--- src/rtl/freq_meter_pkg.sv ---
// Shared definitions for the gate-time frequency meter and its clocking siblings.
// Holds the FSM encoding and the gate-length helpers also used by the clock divider.
package freq_meter_pkg;

    typedef enum logic {
        IDLE    = 1'b0,
        MEASURE = 1'b1
    } meter_state_t;

    function automatic int unsigned calc_gate_cycles(
        input int unsigned freq_in,
        input int unsigned gate_freq
    );
        return freq_in / gate_freq;
    endfunction

    // Width of a down-counter that holds values 0 .. cycles-1 (at least one bit).
    function automatic int unsigned calc_cnt_width(input int unsigned cycles);
        return (cycles <= 2) ? 1 : $clog2(cycles);
    endfunction

endpackage

--- src/rtl/freq_meter_signal_synchronizer.sv ---
// Multi-flop synchroniser for an asynchronous input, followed by a history flop
// that turns the synchronised level into a one-cycle rising-edge pulse.
module signal_synchronizer #(
    parameter int unsigned SYNC_STAGES = 2
) (
    input  logic Clk,
    input  logic Reset,
    input  logic i_async,
    output logic o_sync,
    output logic o_rise
);

    logic [SYNC_STAGES-1:0] r_sync;
    logic                   r_hist;

    always_ff @(posedge Clk) begin
        if (!Reset) begin
            r_sync <= '0;
            r_hist <= 1'b0;
        end else begin
            r_sync <= {r_sync[SYNC_STAGES-2:0], i_async};
            r_hist <= r_sync[SYNC_STAGES-1];
        end
    end

    // History always tracks, so a level that is already high when a window opens is not an edge.
    assign o_sync = r_sync[SYNC_STAGES-1];
    assign o_rise = r_sync[SYNC_STAGES-1] & ~r_hist;

endmodule

--- src/rtl/freq_meter.sv ---
// Gate-time frequency meter: counts synchronised rising edges of SignalIn over
// back-to-back windows of GATE_CYCLES clocks and publishes each window's count.
module freq_meter
    import freq_meter_pkg::*;
#(
    parameter int unsigned FREQUENCY_IN   = 50_000_000,
    parameter int unsigned GATE_FREQUENCY = 1,
    parameter int unsigned COUNT_WIDTH    = 32,
    parameter int unsigned SYNC_STAGES    = 2
) (
    input  logic                   Clk,
    input  logic                   Reset,
    input  logic                   Enable,
    input  logic                   SignalIn,
    output logic [COUNT_WIDTH-1:0] EdgeCount,
    output logic                   Valid,
    output logic                   Overflow,
    output logic                   Busy
);

    localparam int unsigned GATE_CYCLES = calc_gate_cycles(FREQUENCY_IN, GATE_FREQUENCY);
    localparam int unsigned GATE_WIDTH  = calc_cnt_width(GATE_CYCLES);
    localparam logic [GATE_WIDTH-1:0]  GATE_LOAD = GATE_WIDTH'(GATE_CYCLES - 1);
    localparam logic [COUNT_WIDTH-1:0] COUNT_MAX = '1;

    meter_state_t           r_state;
    logic [GATE_WIDTH-1:0]  r_gate;
    logic [COUNT_WIDTH-1:0] r_cnt;
    logic                   r_sat;
    logic [COUNT_WIDTH-1:0] r_edge_count;
    logic                   r_overflow;
    logic                   r_valid;

    meter_state_t           w_state_nxt;
    logic [GATE_WIDTH-1:0]  w_gate_nxt;
    logic [COUNT_WIDTH-1:0] w_cnt_nxt;
    logic                   w_sat_nxt;
    logic [COUNT_WIDTH-1:0] w_edge_count_nxt;
    logic                   w_overflow_nxt;
    logic                   w_valid_nxt;

    logic w_sync_level;
    logic w_rise_pulse;
    logic w_edge;
    logic w_at_max;
    logic w_terminal;

    signal_synchronizer #(
        .SYNC_STAGES(SYNC_STAGES)
    ) u_sync (
        .Clk     (Clk),
        .Reset   (Reset),
        .i_async (SignalIn),
        .o_sync  (w_sync_level),
        .o_rise  (w_rise_pulse)
    );

    assign w_edge     = w_rise_pulse & w_sync_level;
    assign w_at_max   = (r_cnt == COUNT_MAX);
    assign w_terminal = (r_gate == '0);

    always_ff @(posedge Clk) begin
        if (!Reset) begin
            r_state      <= IDLE;
            r_gate       <= '0;
            r_cnt        <= '0;
            r_sat        <= 1'b0;
            r_edge_count <= '0;
            r_overflow   <= 1'b0;
            r_valid      <= 1'b0;
        end else begin
            r_state      <= w_state_nxt;
            r_gate       <= w_gate_nxt;
            r_cnt        <= w_cnt_nxt;
            r_sat        <= w_sat_nxt;
            r_edge_count <= w_edge_count_nxt;
            r_overflow   <= w_overflow_nxt;
            r_valid      <= w_valid_nxt;
        end
    end

    always_comb begin
        w_state_nxt      = r_state;
        w_gate_nxt       = r_gate;
        w_cnt_nxt        = r_cnt;
        w_sat_nxt        = r_sat;
        w_edge_count_nxt = r_edge_count;
        w_overflow_nxt   = r_overflow;
        w_valid_nxt      = 1'b0;

        case (r_state)
            IDLE: begin
                w_gate_nxt = '0;
                w_cnt_nxt  = '0;
                w_sat_nxt  = 1'b0;
                if (Enable) begin
                    w_state_nxt = MEASURE;
                    w_gate_nxt  = GATE_LOAD;
                end
            end
            MEASURE: begin
                if (!Enable) begin
                    // Abort wins over a coincident terminal cycle; published result is untouched.
                    w_state_nxt = IDLE;
                    w_gate_nxt  = '0;
                    w_cnt_nxt   = '0;
                    w_sat_nxt   = 1'b0;
                end else if (w_terminal) begin
                    // An edge seen in the terminal cycle closes out with this window.
                    w_edge_count_nxt = (w_edge && !w_at_max) ? r_cnt + 1'b1 : r_cnt;
                    w_overflow_nxt   = r_sat | (w_edge & w_at_max);
                    w_valid_nxt      = 1'b1;
                    w_gate_nxt       = GATE_LOAD;
                    w_cnt_nxt        = '0;
                    w_sat_nxt        = 1'b0;
                end else begin
                    w_gate_nxt = r_gate - 1'b1;
                    if (w_edge) begin
                        if (w_at_max) begin
                            w_sat_nxt = 1'b1;
                        end else begin
                            w_cnt_nxt = r_cnt + 1'b1;
                        end
                    end
                end
            end
            default: begin
                w_state_nxt = IDLE;
            end
        endcase
    end

    assign EdgeCount = r_edge_count;
    assign Overflow  = r_overflow;
    assign Valid     = r_valid;
    assign Busy      = (r_state == MEASURE);

endmodule
--- config.mk ---
export PLATFORM = ihp-sg13g2
export DESIGN_NAME = freq_meter
export DESIGN_NICKNAME = d
export VERILOG_FILES = /design/src/rtl/freq_meter_pkg.sv /design/src/rtl/freq_meter_signal_synchronizer.sv /design/src/rtl/freq_meter.sv
export SDC_FILE = /design/constraint.sdc
export NUM_CORES = 1
export LEC_CHECK = 0
export ABC_AREA = 0
export CAP_MARGIN = 20
export CORE_MARGIN = 17
export CORE_UTILIZATION = 29
export CTS_BUF_LIST = sg13g2_buf_8
export DETAILED_ROUTE_END_ITERATION = 10
export DONT_BUFFER_PORTS = 1
export GPL_TIMING_DRIVEN = 0
export SLEW_MARGIN = 20
export SYNTH_ARGS = -nofsm -noshare
export SYNTH_HDL_FRONTEND = slang
export SYNTH_SLANG_ARGS = --single-unit
--- constraint.sdc ---
create_clock -name Clk -period 1.6 [get_ports Clk]
set_input_delay 0.08 -clock Clk [delete_from_list [all_inputs] [get_ports Clk]]
set_output_delay 0.08 -clock Clk [all_outputs]
set_load 0.02 [all_outputs]
==> flow_metrics.py, run 1 <==
metrics = {
    "run_status": {
        "status": "finished, violations left",
        "violations": "max-fanout violations, negative setup slack",
    },
    "final_layout": {
        "diodes": 0,
        "drive_above_1_share": 0.127,
        "final_area_um2": 10700,
        "final_nets": 646,
        "stdcell_count": 655,
        "multiInputGateArea_um2": 3340,
        "syn_to_final_growth_pct": 27.4,
        "area.sequential_um2": 4760,
        "fillers": 1794,
        "final_util": 0.379,
    },
    "timing": {
        "hold_ws_ns": 0.0512,
        "max_freq_mhz": 599,
        "worst_slack_ns": -0.0693,
        "hold_viol": 0,
        "worst_slew_pin_slew_ns": 0.331,
        "maxSlewViolCount": 0,
        "finalCritPeriodShare": 1.04,
        "skew_ns": 0.00765,
        "drv_fanout": 1,
        "period_minus_slack_ns": 1.67,
        "relSlewSlack": 0.868,
        "setup_viol": 11,
        "rsz0062_at_grt": "yes",
    },
    "global_routing": {
        "grt_pass1_vias": 3513,
        "antenna_found_initial": 0,
        "track_usage": 0.0527,
        "grt_max_degree": 17,
        "overflow": 0,
        "grt_pass1_wl_um": 24200,
    },
    "placement": {
        "gp_congestion": 0.443,
        "dpl.cell_count": 579,
        "dp_hpwl_um": 11700,
        "dpl_cell_area_um2": 9230,
        "io_buffers": 0,
    },
    "clock_tree": {
        "numCtsBuffers": 17,
        "htree_levels": 4,
        "clk_pin_slew_ns": 0.03,
        "cts.path.max_buffers": 2,
        "cts_tree": "built",
        "cts.sinks": 97,
        "cts_root_buffer": "buf_8",
        "insertion_delay_ns": 0.23,
    },
    "worst_hold_path": {
        "hold_depth": 3,
        "hold_class": "primary input to flop",
        "min_from": "Enable",
        "min_to": "r_gate[25]$_SDFF_PN0_",
    },
    "yosys": {
        "synth_top_area_share": 0.566,
        "yosysSeqAreaShare": 0.566,
        "ys.flop_type": "dfrbpq_1",
        "avgSynthCellArea_um2": 18.1,
        "synthCells": 465,
        "synth_area_leaders": "dfrbpq_1, a21oi_1, xnor2_1",
        "synth_area_um2": 8400,
        "synth_seq_cells": 97,
        "yosysMostFrequentCell": "dfrbpq_1",
        "synth_cell_type_count": 34,
        "synth_common_cells": "dfrbpq_1, a21oi_1, nor2_1",
        "yosysWarnings": 1,
        "synth_top_area_cell": "dfrbpq_1",
    },
    "route": {
        "metal3RoutedLength_um": 6310,
        "vias": 3574,
        "routed-wl-metal4_um": 294,
        "drt-vias-per-instance": 5.46,
        "routed_wl_um": 15800,
        "routedWlPerCell_um": 24.1,
        "post-route-drc-count": 0,
        "antenna_left": 0,
        "dr.pass1.iters": 4,
        "drt-metal2-wl_um": 9180,
        "drtIter0Drc": 129,
    },
    "die": {
        "ios": 39,
        "die_x_um": 204,
        "nWellTaps": 0,
        "start_util": 0.297,
        "dieArea_um2": 41700,
        "core_area_um2": 28300,
        "num_rows": 44,
        "fp.dieH_um": 204,
    },
    "critical_path": {
        "critPathArrivalTime_ns": 1.77,
        "start_kind": "flop",
        "r2r_cells": 11,
        "r2r_end": "EdgeCount[13]$_SDFFE_PN0P_",
        "worstReg2RegStart": "r_gate[0]$_SDFF_PN0_",
        "crit_fanout": 7,
        "rrSetupSlack_ns": -0.07,
        "critical_path_required_ns": 1.70,
        "endpoint_kind": "flop",
        "path_class": "flop to flop",
    },
    "flow_run": {
        "drv_cap": 0,
    },
    "power_and_ir_drop": {
        "peakVddDrop_mv": 2.79,
        "powerDensity_nw_per_um2": 463,
        "p_leak_nw": 1150,
        "finalPower_mw": 4.96,
    },
}
==> cells by family after synthesis <==
kind of cell / after synthesis / share of synthesized area
and+or+nand+nor: 187 / 0.210
AOI/OAI and AO/OA: 94 / 0.103
DFF: 97 / 0.566
other: 1 / 0.000864
xor gates and xnor gates: 37 / 0.0639
buffers and inverters: 45 / 0.0486
muxes: 4 / 0.00864
==> stage by stage <==
stage               setup WS [ns]  TNS (ns)
detailed placement         -0.624    -18.31
finish                    -0.0693    -0.386
global placement           -0.133     -2.40
global route               -0.184     -3.80
CTS                        -0.122     -2.13
floorplan                  0.0607         0
==> worst max-delay path, stage by stage, from the launching register on <==
cell,delay (ns)
dfrbpq_2,0.18
or4_1,0.23
buf_8,0.09
or4_1,0.21
or4_1,0.22
nor3_2,0.15
buf_8,0.12
buf_16,0.07
buf_16,0.06
buf_16,0.07
o21ai_1,0.05
a21oi_1,0.09
==> cell type report <==
class | count | area share
plain buffers | 31 | 0.0422
clock buffers | 17 | 0.0374
clock inverters | 15 | 0.00762
inverters | 12 | 0.00610
multi-input cells | 322 | 0.312
flip-flops and latches | 97 | 0.444
tie cells | 97 | 0.0657
repair buffers | 64 | 0.0842
==> worst max-delay path by stage <==
stage                                     from                    endpoint  slack [ns]
final                     r_gate[0]$_SDFF_PN0_  EdgeCount[13]$_SDFFE_PN0P_       -0.07
after global routing      r_gate[0]$_SDFF_PN0_  EdgeCount[13]$_SDFFE_PN0P_       -0.18
after CTS                 r_gate[2]$_SDFF_PN0_  EdgeCount[13]$_SDFFE_PN0P_       -0.12
after detailed placement  r_gate[0]$_SDFF_PN0_  EdgeCount[13]$_SDFFE_PN0P_       -0.62
after global placement    r_gate[0]$_SDFF_PN0_  EdgeCount[19]$_SDFFE_PN0P_       -0.13
after floorplan           r_gate[0]$_SDFF_PN0_   EdgeCount[4]$_SDFFE_PN0P_        0.06
==> routing by layer <==
metal   global-route usage  share of wire  up-vias
Metal5                   0              0        -
Metal3              0.0773           0.40       56
Metal1                   -              -     1972
Metal4                   0          0.019        0
Metal2               0.141           0.58     1546
==> report_power, final <==
part,switching (mW),internal (mW),total (mW)
clock network,0.615,0.803,1.42
logic,0.120,0.0885,0.209
registers,0.0177,3.32,3.34
total,0.752,4.21,4.96
==> cells in the final DEF, fill, tap and decap left out, types with 17 or more instances in the layout <==
cell,n
buf_1,60
and2_1,20
nor2_1,39
a21oi_1,47
xnor2_1,22
buf_8,30
nand2_1,17
inv_1,27
o21ai_1,35
tiehi,97
dfrbpq_1,93
==> state kept, by name, summed over array words and instances, names as in the netlist <==
register	count
EdgeCount	32
Busy	1
u_sync.r_sync	2
Overflow	1
r_gate	26
u_sync.r_hist	1
r_sat	1
Valid	1
r_cnt	32
==> timing repair <==
| item | CTS | global route |
|---|---|---|
| resized for setup | 54 | 32 |
| hold endpoints to repair | 1 | 0 |
| hold buffers | 1 | 0 |
| endpoints found under the setup margin | 58 | 73 |
| setup buffers | 36 | 13 |
| pin swaps | 15 | 15 |
Power figures use the tool's default switching activity.
==> run 2: changes to the inputs <==
--- a/config.mk
+++ b/config.mk
@@ -8,7 +8,7 @@
 export ABC_AREA = 0
 export CAP_MARGIN = 20
 export CORE_MARGIN = 17
-export CORE_UTILIZATION = 29
+export CORE_UTILIZATION = 35
 export CTS_BUF_LIST = sg13g2_buf_8
 export DETAILED_ROUTE_END_ITERATION = 10
 export DONT_BUFFER_PORTS = 1
==> run 2 against run 1 <==
  * The run still ends with max-fanout violations, negative setup slack unresolved
  * Clock skew fell by 0.0036 ns
  * Sequential power is essentially flat
  * First-iteration DRC count increased by 21%
  * Count of clock-buffer cells in the layout unchanged
  * Design area fell by 2.6%
  * Total power shrank 0.26%
  * Core utilization increased by 6.7 points
  * Critical path depth did not move
  * Critical path type unchanged
  * Largest cell class unchanged
  * Highest routed layer unchanged
==> flow_metrics.py, run 2 (synthesis gave the netlist of run 1 again) <==
metrics = {
    "critical_path": {
        "start_kind": "flop",
        "endpoint_kind": "flop",
        "r2r_cells": 11,
        "critical_path_required_ns": 1.70,
        "crit_fanout": 4,
        "path_class": "flop to flop",
        "critPathArrivalTime_ns": 1.78,
    },
    "timing": {
        "worst_slew_pin_slew_ns": 0.351,
        "period_minus_slack_ns": 1.68,
        "relSlewSlack": 0.860,
        "max_freq_mhz": 595,
        "maxSlewViolCount": 0,
        "hold_viol": 0,
        "drv_fanout": 1,
        "setup_viol": 16,
        "rsz0062_at_grt": "yes",
        "worst_slack_ns": -0.0802,
        "skew_ns": 0.00409,
        "finalCritPeriodShare": 1.05,
    },
    "die": {
        "num_rows": 40,
        "die_x_um": 189,
        "fp.dieH_um": 189,
        "dieArea_um2": 35700,
        "start_util": 0.360,
        "nWellTaps": 0,
        "core_area_um2": 23400,
        "ios": 39,
    },
    "global_routing": {
        "grt_max_degree": 17,
        "antenna_found_initial": 0,
        "track_usage": 0.0593,
        "overflow": 0,
        "grt_pass1_wl_um": 24100,
        "grt_pass1_vias": 3690,
    },
    "placement": {
        "pre_cts_slack_ns": -0.611,
        "io_buffers": 0,
        "dpl_cell_area_um2": 9230,
        "gp_congestion": 0.464,
        "dp_hpwl_um": 11400,
    },
    "run_status": {
        "violations": "max-fanout violations, negative setup slack",
        "status": "finished, violations left",
    },
    "power_and_ir_drop": {
        "powerDensity_nw_per_um2": 475,
        "peakVddDrop_mv": 23.6,
        "p_leak_nw": 862,
    },
    "final_layout": {
        "area.sequential_um2": 4760,
        "final_nets": 635,
        "multiInputGateArea_um2": 3340,
        "final_util": 0.446,
        "final_area_um2": 10400,
        "syn_to_final_growth_pct": 24.1,
        "final_cell_mix": "tiehi, dfrbpq_1, buf_1",
        "diodes": 0,
        "fillers": 1378,
        "layout_commonest_cell": "tiehi",
        "drive_above_1_share": 0.121,
    },
    "clock_tree": {
        "clk_pin_slew_ns": 0.03,
        "insertion_delay_ns": 0.23,
        "cts.path.max_buffers": 2,
        "cts.sinks": 97,
        "cts_root_buffer": "buf_8",
        "cts_tree": "built",
        "htree_levels": 4,
        "numCtsBuffers": 17,
    },
    "route": {
        "post-route-drc-count": 0,
        "drtIter0Drc": 156,
        "drt-vias-per-instance": 5.62,
        "antenna_left": 0,
        "routed_wl_um": 15400,
        "routedWlPerCell_um": 23.9,
        "dr.pass1.iters": 4,
        "vias": 3622,
    },
    "worst_hold_path": {
        "hold_class": "primary input to flop",
        "hold_depth": 3,
    },
    "flow_run": {
        "drv_cap": 0,
    },
}
-- run 2: cell types whose count changed in the layout (fill, tap and decap cells not counted), sizes merged --
cell | before | now
buf | 111 | 100
-- run 2: final cells by class --
cell class | instances | share of cell area
Inverter | 12 | 0.00626
Clock buffer | 17 | 0.0384
Tie cell | 97 | 0.0675
Clock inverter | 15 | 0.00783
Timing Repair Buffer | 54 | 0.0664
Multi-Input combinational cell | 322 | 0.320
Sequential cell | 97 | 0.456
Buffer | 30 | 0.0372
-- run 2: where the power goes --
part | internal (mW) | switching [mW]
combinational | 0.0733 | 0.113
clock | 0.803 | 0.624
sequential | 3.32 | 0.0186
-- run 2: what timing repair did --
| item | 4_1_cts | 5_1_grt |
|---|---|---|
| pin swaps | 17 | 12 |
| hold buffers | 1 | 0 |
| setup buffers | 22 | 16 |
| endpoints found under the hold margin | 1 | 0 |
| setup endpoints to repair | 58 | 63 |
| gates cloned | 0 | 0 |
| resized for setup | 48 | 24 |
-- run 2: path summary, 6_finish.rpt --
kind / to / slack (ns) / startpoint
setup / recovery: EdgeCount[15]$_SDFFE_PN0P_ / -0.08 / r_gate[0]$_SDFF_PN0_
hold / removal: r_gate[25]$_SDFF_PN0_ / 0.03 / Enable
setup reg to reg: EdgeCount[15]$_SDFFE_PN0P_ / -0.08 / r_gate[0]$_SDFF_PN0_
hold reg to reg: u_sync.r_sync[1]$_SDFF_PN0_ / 0.27 / u_sync.r_sync[0]$_SDFF_PN0_
-- run 2: stage by stage --
step	TNS [ns]	power [mW]	instances	hold slack, ns
6_report	-0.573	4.95	644	0.0309
5_1_grt	-4.30	5.11	644	0.0218
4_1_cts	-3.51	4.97	632	0.0224
3_5_place_dp	-17.60	3.52	579	0.174
3_3_place_gp	-2.21	3.51	561	0.175
2_1_floorplan	0	3.49	561	0.171
-- run 2: metal layers --
layer / routed length, um / vias up / track usage
Metal3: 6550 / 56 / 0.0924
Metal5: 0 / - / 0
Metal4: 240 / 0 / 0.000249
Metal1: - / 1932 / -
Metal2: 8630 / 1634 / 0.151
-- run 2: worst max-delay path, stage by stage (launching register included) --
cell and delay (ns):
dfrbpq_2 0.18, or4_1 0.22, buf_8 0.09, or4_1 0.21, or4_1 0.22, nor3_2 0.15, buf_8 0.11, buf_16 0.07
buf_1 0.09, buf_8 0.08, o21ai_1 0.05, a21oi_1 0.07
==> run 3: changes to the inputs <==
--- a/config.mk
+++ b/config.mk
@@ -8,11 +8,12 @@
 export ABC_AREA = 0
 export CAP_MARGIN = 20
 export CORE_MARGIN = 17
-export CORE_UTILIZATION = 35
+export CORE_UTILIZATION = 55
 export CTS_BUF_LIST = sg13g2_buf_8
 export DETAILED_ROUTE_END_ITERATION = 10
 export DONT_BUFFER_PORTS = 1
 export GPL_TIMING_DRIVEN = 0
+export PLACE_DENSITY = 0.74
 export SLEW_MARGIN = 20
 export SYNTH_ARGS = -nofsm -noshare
 export SYNTH_HDL_FRONTEND = slang
==> constraint.sdc (replaced) <==
create_clock -name Clk -period 2 [get_ports Clk]
set_input_delay 0.1 -clock Clk [delete_from_list [all_inputs] [get_ports Clk]]
set_output_delay 0.1 -clock Clk [all_outputs]
set_load 0.02 [all_outputs]
==> run 3 against run 2 <==
  * The run ends with max-fanout violations unresolved
  * Sequential cell count is the same
  * Via count shrank 4.0%
  * Sequential power shrank 20%
  * Hold slack gained 0.027 ns
  * Critical path depth is the same
  * Core utilization grew 21 points
  * Critical endpoint is now EdgeCount[11]$_SDFFE_PN0P_
  * Largest cell class unchanged
  * Largest power group unchanged
  * Highest routed layer unchanged
==> flow_metrics.py, run 3 (synthesis gave the netlist of run 1 again) <==
metrics = {
    "final_layout": {
        "diodes": 0,
        "drive_above_1_share": 0.0747,
        "final_nets": 607,
        "multiInputGateArea_um2": 3250,
        "fillers": 751,
        "final_area_um2": 9810,
        "syn_to_final_growth_pct": 16.8,
        "area.sequential_um2": 4750,
        "layout_commonest_cell": "tiehi",
        "final_cell_mix": "tiehi, dfrbpq_1, a21oi_1",
    },
    "die": {
        "core_area_um2": 14900,
        "ios": 39,
        "nWellTaps": 0,
        "fp.dieH_um": 158,
        "num_rows": 32,
        "die_x_um": 158,
        "start_util": 0.565,
        "dieArea_um2": 24800,
    },
    "timing": {
        "setup_viol": 0,
        "hold_viol": 0,
        "finalCritPeriodShare": 0.938,
        "rsz0062_at_grt": "no",
        "relSlewSlack": 0.868,
        "maxSlewViolCount": 0,
        "skew_ns": 0.00466,
        "max_freq_mhz": 533,
        "hold_ws_ns": 0.0580,
        "period_minus_slack_ns": 1.88,
        "drv_fanout": 1,
        "worst_slew_pin_slew_ns": 0.331,
    },
    "power_and_ir_drop": {
        "p_leak_nw": 356,
        "powerDensity_nw_per_um2": 401,
        "peakVddDrop_mv": 5.36,
    },
    "route": {
        "drt-metal2-wl_um": 8230,
        "vias": 3476,
        "top_layer_used": "Metal4",
        "routed-wl-metal4_um": 630,
        "antenna_left": 0,
        "drt-vias-per-instance": 5.64,
        "post-route-drc-count": 0,
        "routed_wl_um": 14600,
        "drtIter0Drc": 214,
        "dr.pass1.iters": 5,
        "metal3RoutedLength_um": 5720,
        "routedWlPerCell_um": 23.7,
    },
    "global_routing": {
        "track_usage": 0.0852,
        "grt_max_degree": 17,
        "overflow": 0,
        "grt_pass1_wl_um": 23400,
        "antenna_found_initial": 0,
        "grt_pass1_vias": 3511,
    },
    "critical_path": {
        "rrSetupSlack_ns": 0.12,
        "critical_path_required_ns": 2.10,
        "crit_fanout": 8,
        "endpoint_kind": "flop",
        "slowest_stage": "or4_1",
        "start_kind": "flop",
        "cpPeakStageDelay_ns": 0.24,
        "crit_top_cell": "or4_1",
        "critPathArrivalTime_ns": 1.97,
        "path_class": "flop to flop",
        "crit_chain": "or4_1, buf_4, or4_1, buf_4, or4_1, nor3_2, buf_1, buf_2, buf_1, o21ai_1, a21oi_1",
    },
    "run_status": {
        "violations": "max-fanout violations",
        "status": "finished, violations left",
    },
    "clock_tree": {
        "cts_root_buffer": "buf_8",
        "cts.sinks": 97,
        "insertion_delay_ns": 0.23,
        "numCtsBuffers": 17,
        "cts.path.max_buffers": 2,
        "htree_levels": 4,
        "clk_pin_slew_ns": 0.03,
        "cts_tree": "built",
    },
    "worst_hold_path": {
        "hold_class": "primary input to flop",
    },
    "placement": {
        "dp_hpwl_um": 11300,
        "gp_congestion": 0.446,
        "io_buffers": 0,
        "dpl_cell_area_um2": 9230,
    },
    "flow_run": {
        "drv_cap": 0,
    },
}
[run 3: cell count changes in the layout (fill, tap and decap cells not counted), sizes merged]
| cell | before | now |
|---|---|---|
| buf | 100 | 72 |
[run 3: through the flow]
stage | power, mW | utilization | cells | TNS [ns] | setup slack [ns]
after floorplan | 2.79 | - | 561 | 0 | 0.461
after global placement | 2.81 | 0.612 | 561 | 0 | 0.296
after detailed placement | 2.82 | 0.621 | 579 | -1.59 | -0.196
after CTS | 3.96 | 0.656 | 612 | 0 | 0.0202
after global routing | 4.06 | 0.660 | 616 | 0 | 0.00694
final | 3.94 | 0.660 | 616 | 0 | 0.123
[run 3: worst paths after layout]
kind,from,endpoint,depth (start not counted)
max reg2reg,r_gate[0]$_SDFF_PN0_,EdgeCount[11]$_SDFFE_PN0P_,11
max,r_gate[0]$_SDFF_PN0_,EdgeCount[11]$_SDFFE_PN0P_,11
min,Enable,r_gate[25]$_SDFF_PN0_,3
min reg2reg,u_sync.r_sync[0]$_SDFF_PN0_,u_sync.r_sync[1]$_SDFF_PN0_,1
[run 3: worst max-delay path: cells and delay by family (launching register included)]
| family | cells | cell delay (ns) |
|---|---|---|
| compound gates | 2 | 0.19 |
| buf+inv | 5 | 0.57 |
| flops | 1 | 0.20 |
| simple gates | 4 | 0.77 |
[run 3: final cells by class]
class | count | area share
Sequential cell | 97 | 0.485
Multi-Input combinational cell | 322 | 0.331
Tie cell | 97 | 0.0718
Clock buffer | 17 | 0.0409
Buffer | 33 | 0.0350
Timing Repair Buffer | 23 | 0.0215
Clock inverter | 15 | 0.00832
Inverter | 12 | 0.00666
[run 3: per-layer routing]
| layer | vias to the layer above | global-route usage |
|---|---|---|
| Metal5 | - | 0 |
| Metal4 | 0 | 0.000920 |
| Metal3 | 76 | 0.121 |
| Metal2 | 1525 | 0.232 |
| Metal1 | 1875 | - |
[run 3: what timing repair did]
action	4_1_cts	5_1_grt
hold endpoints to repair	1	0
pin swaps	0	2
setup buffers	0	4
hold buffers	1	0
setup endpoints to repair	19	31
gates resized for setup	6	7
[run 3: power breakdown]
part	switching, mW	internal (mW)	total [mW]
registers	0.0158	2.65	2.67
logic	0.0831	0.0460	0.129
clock network	0.495	0.642	1.14
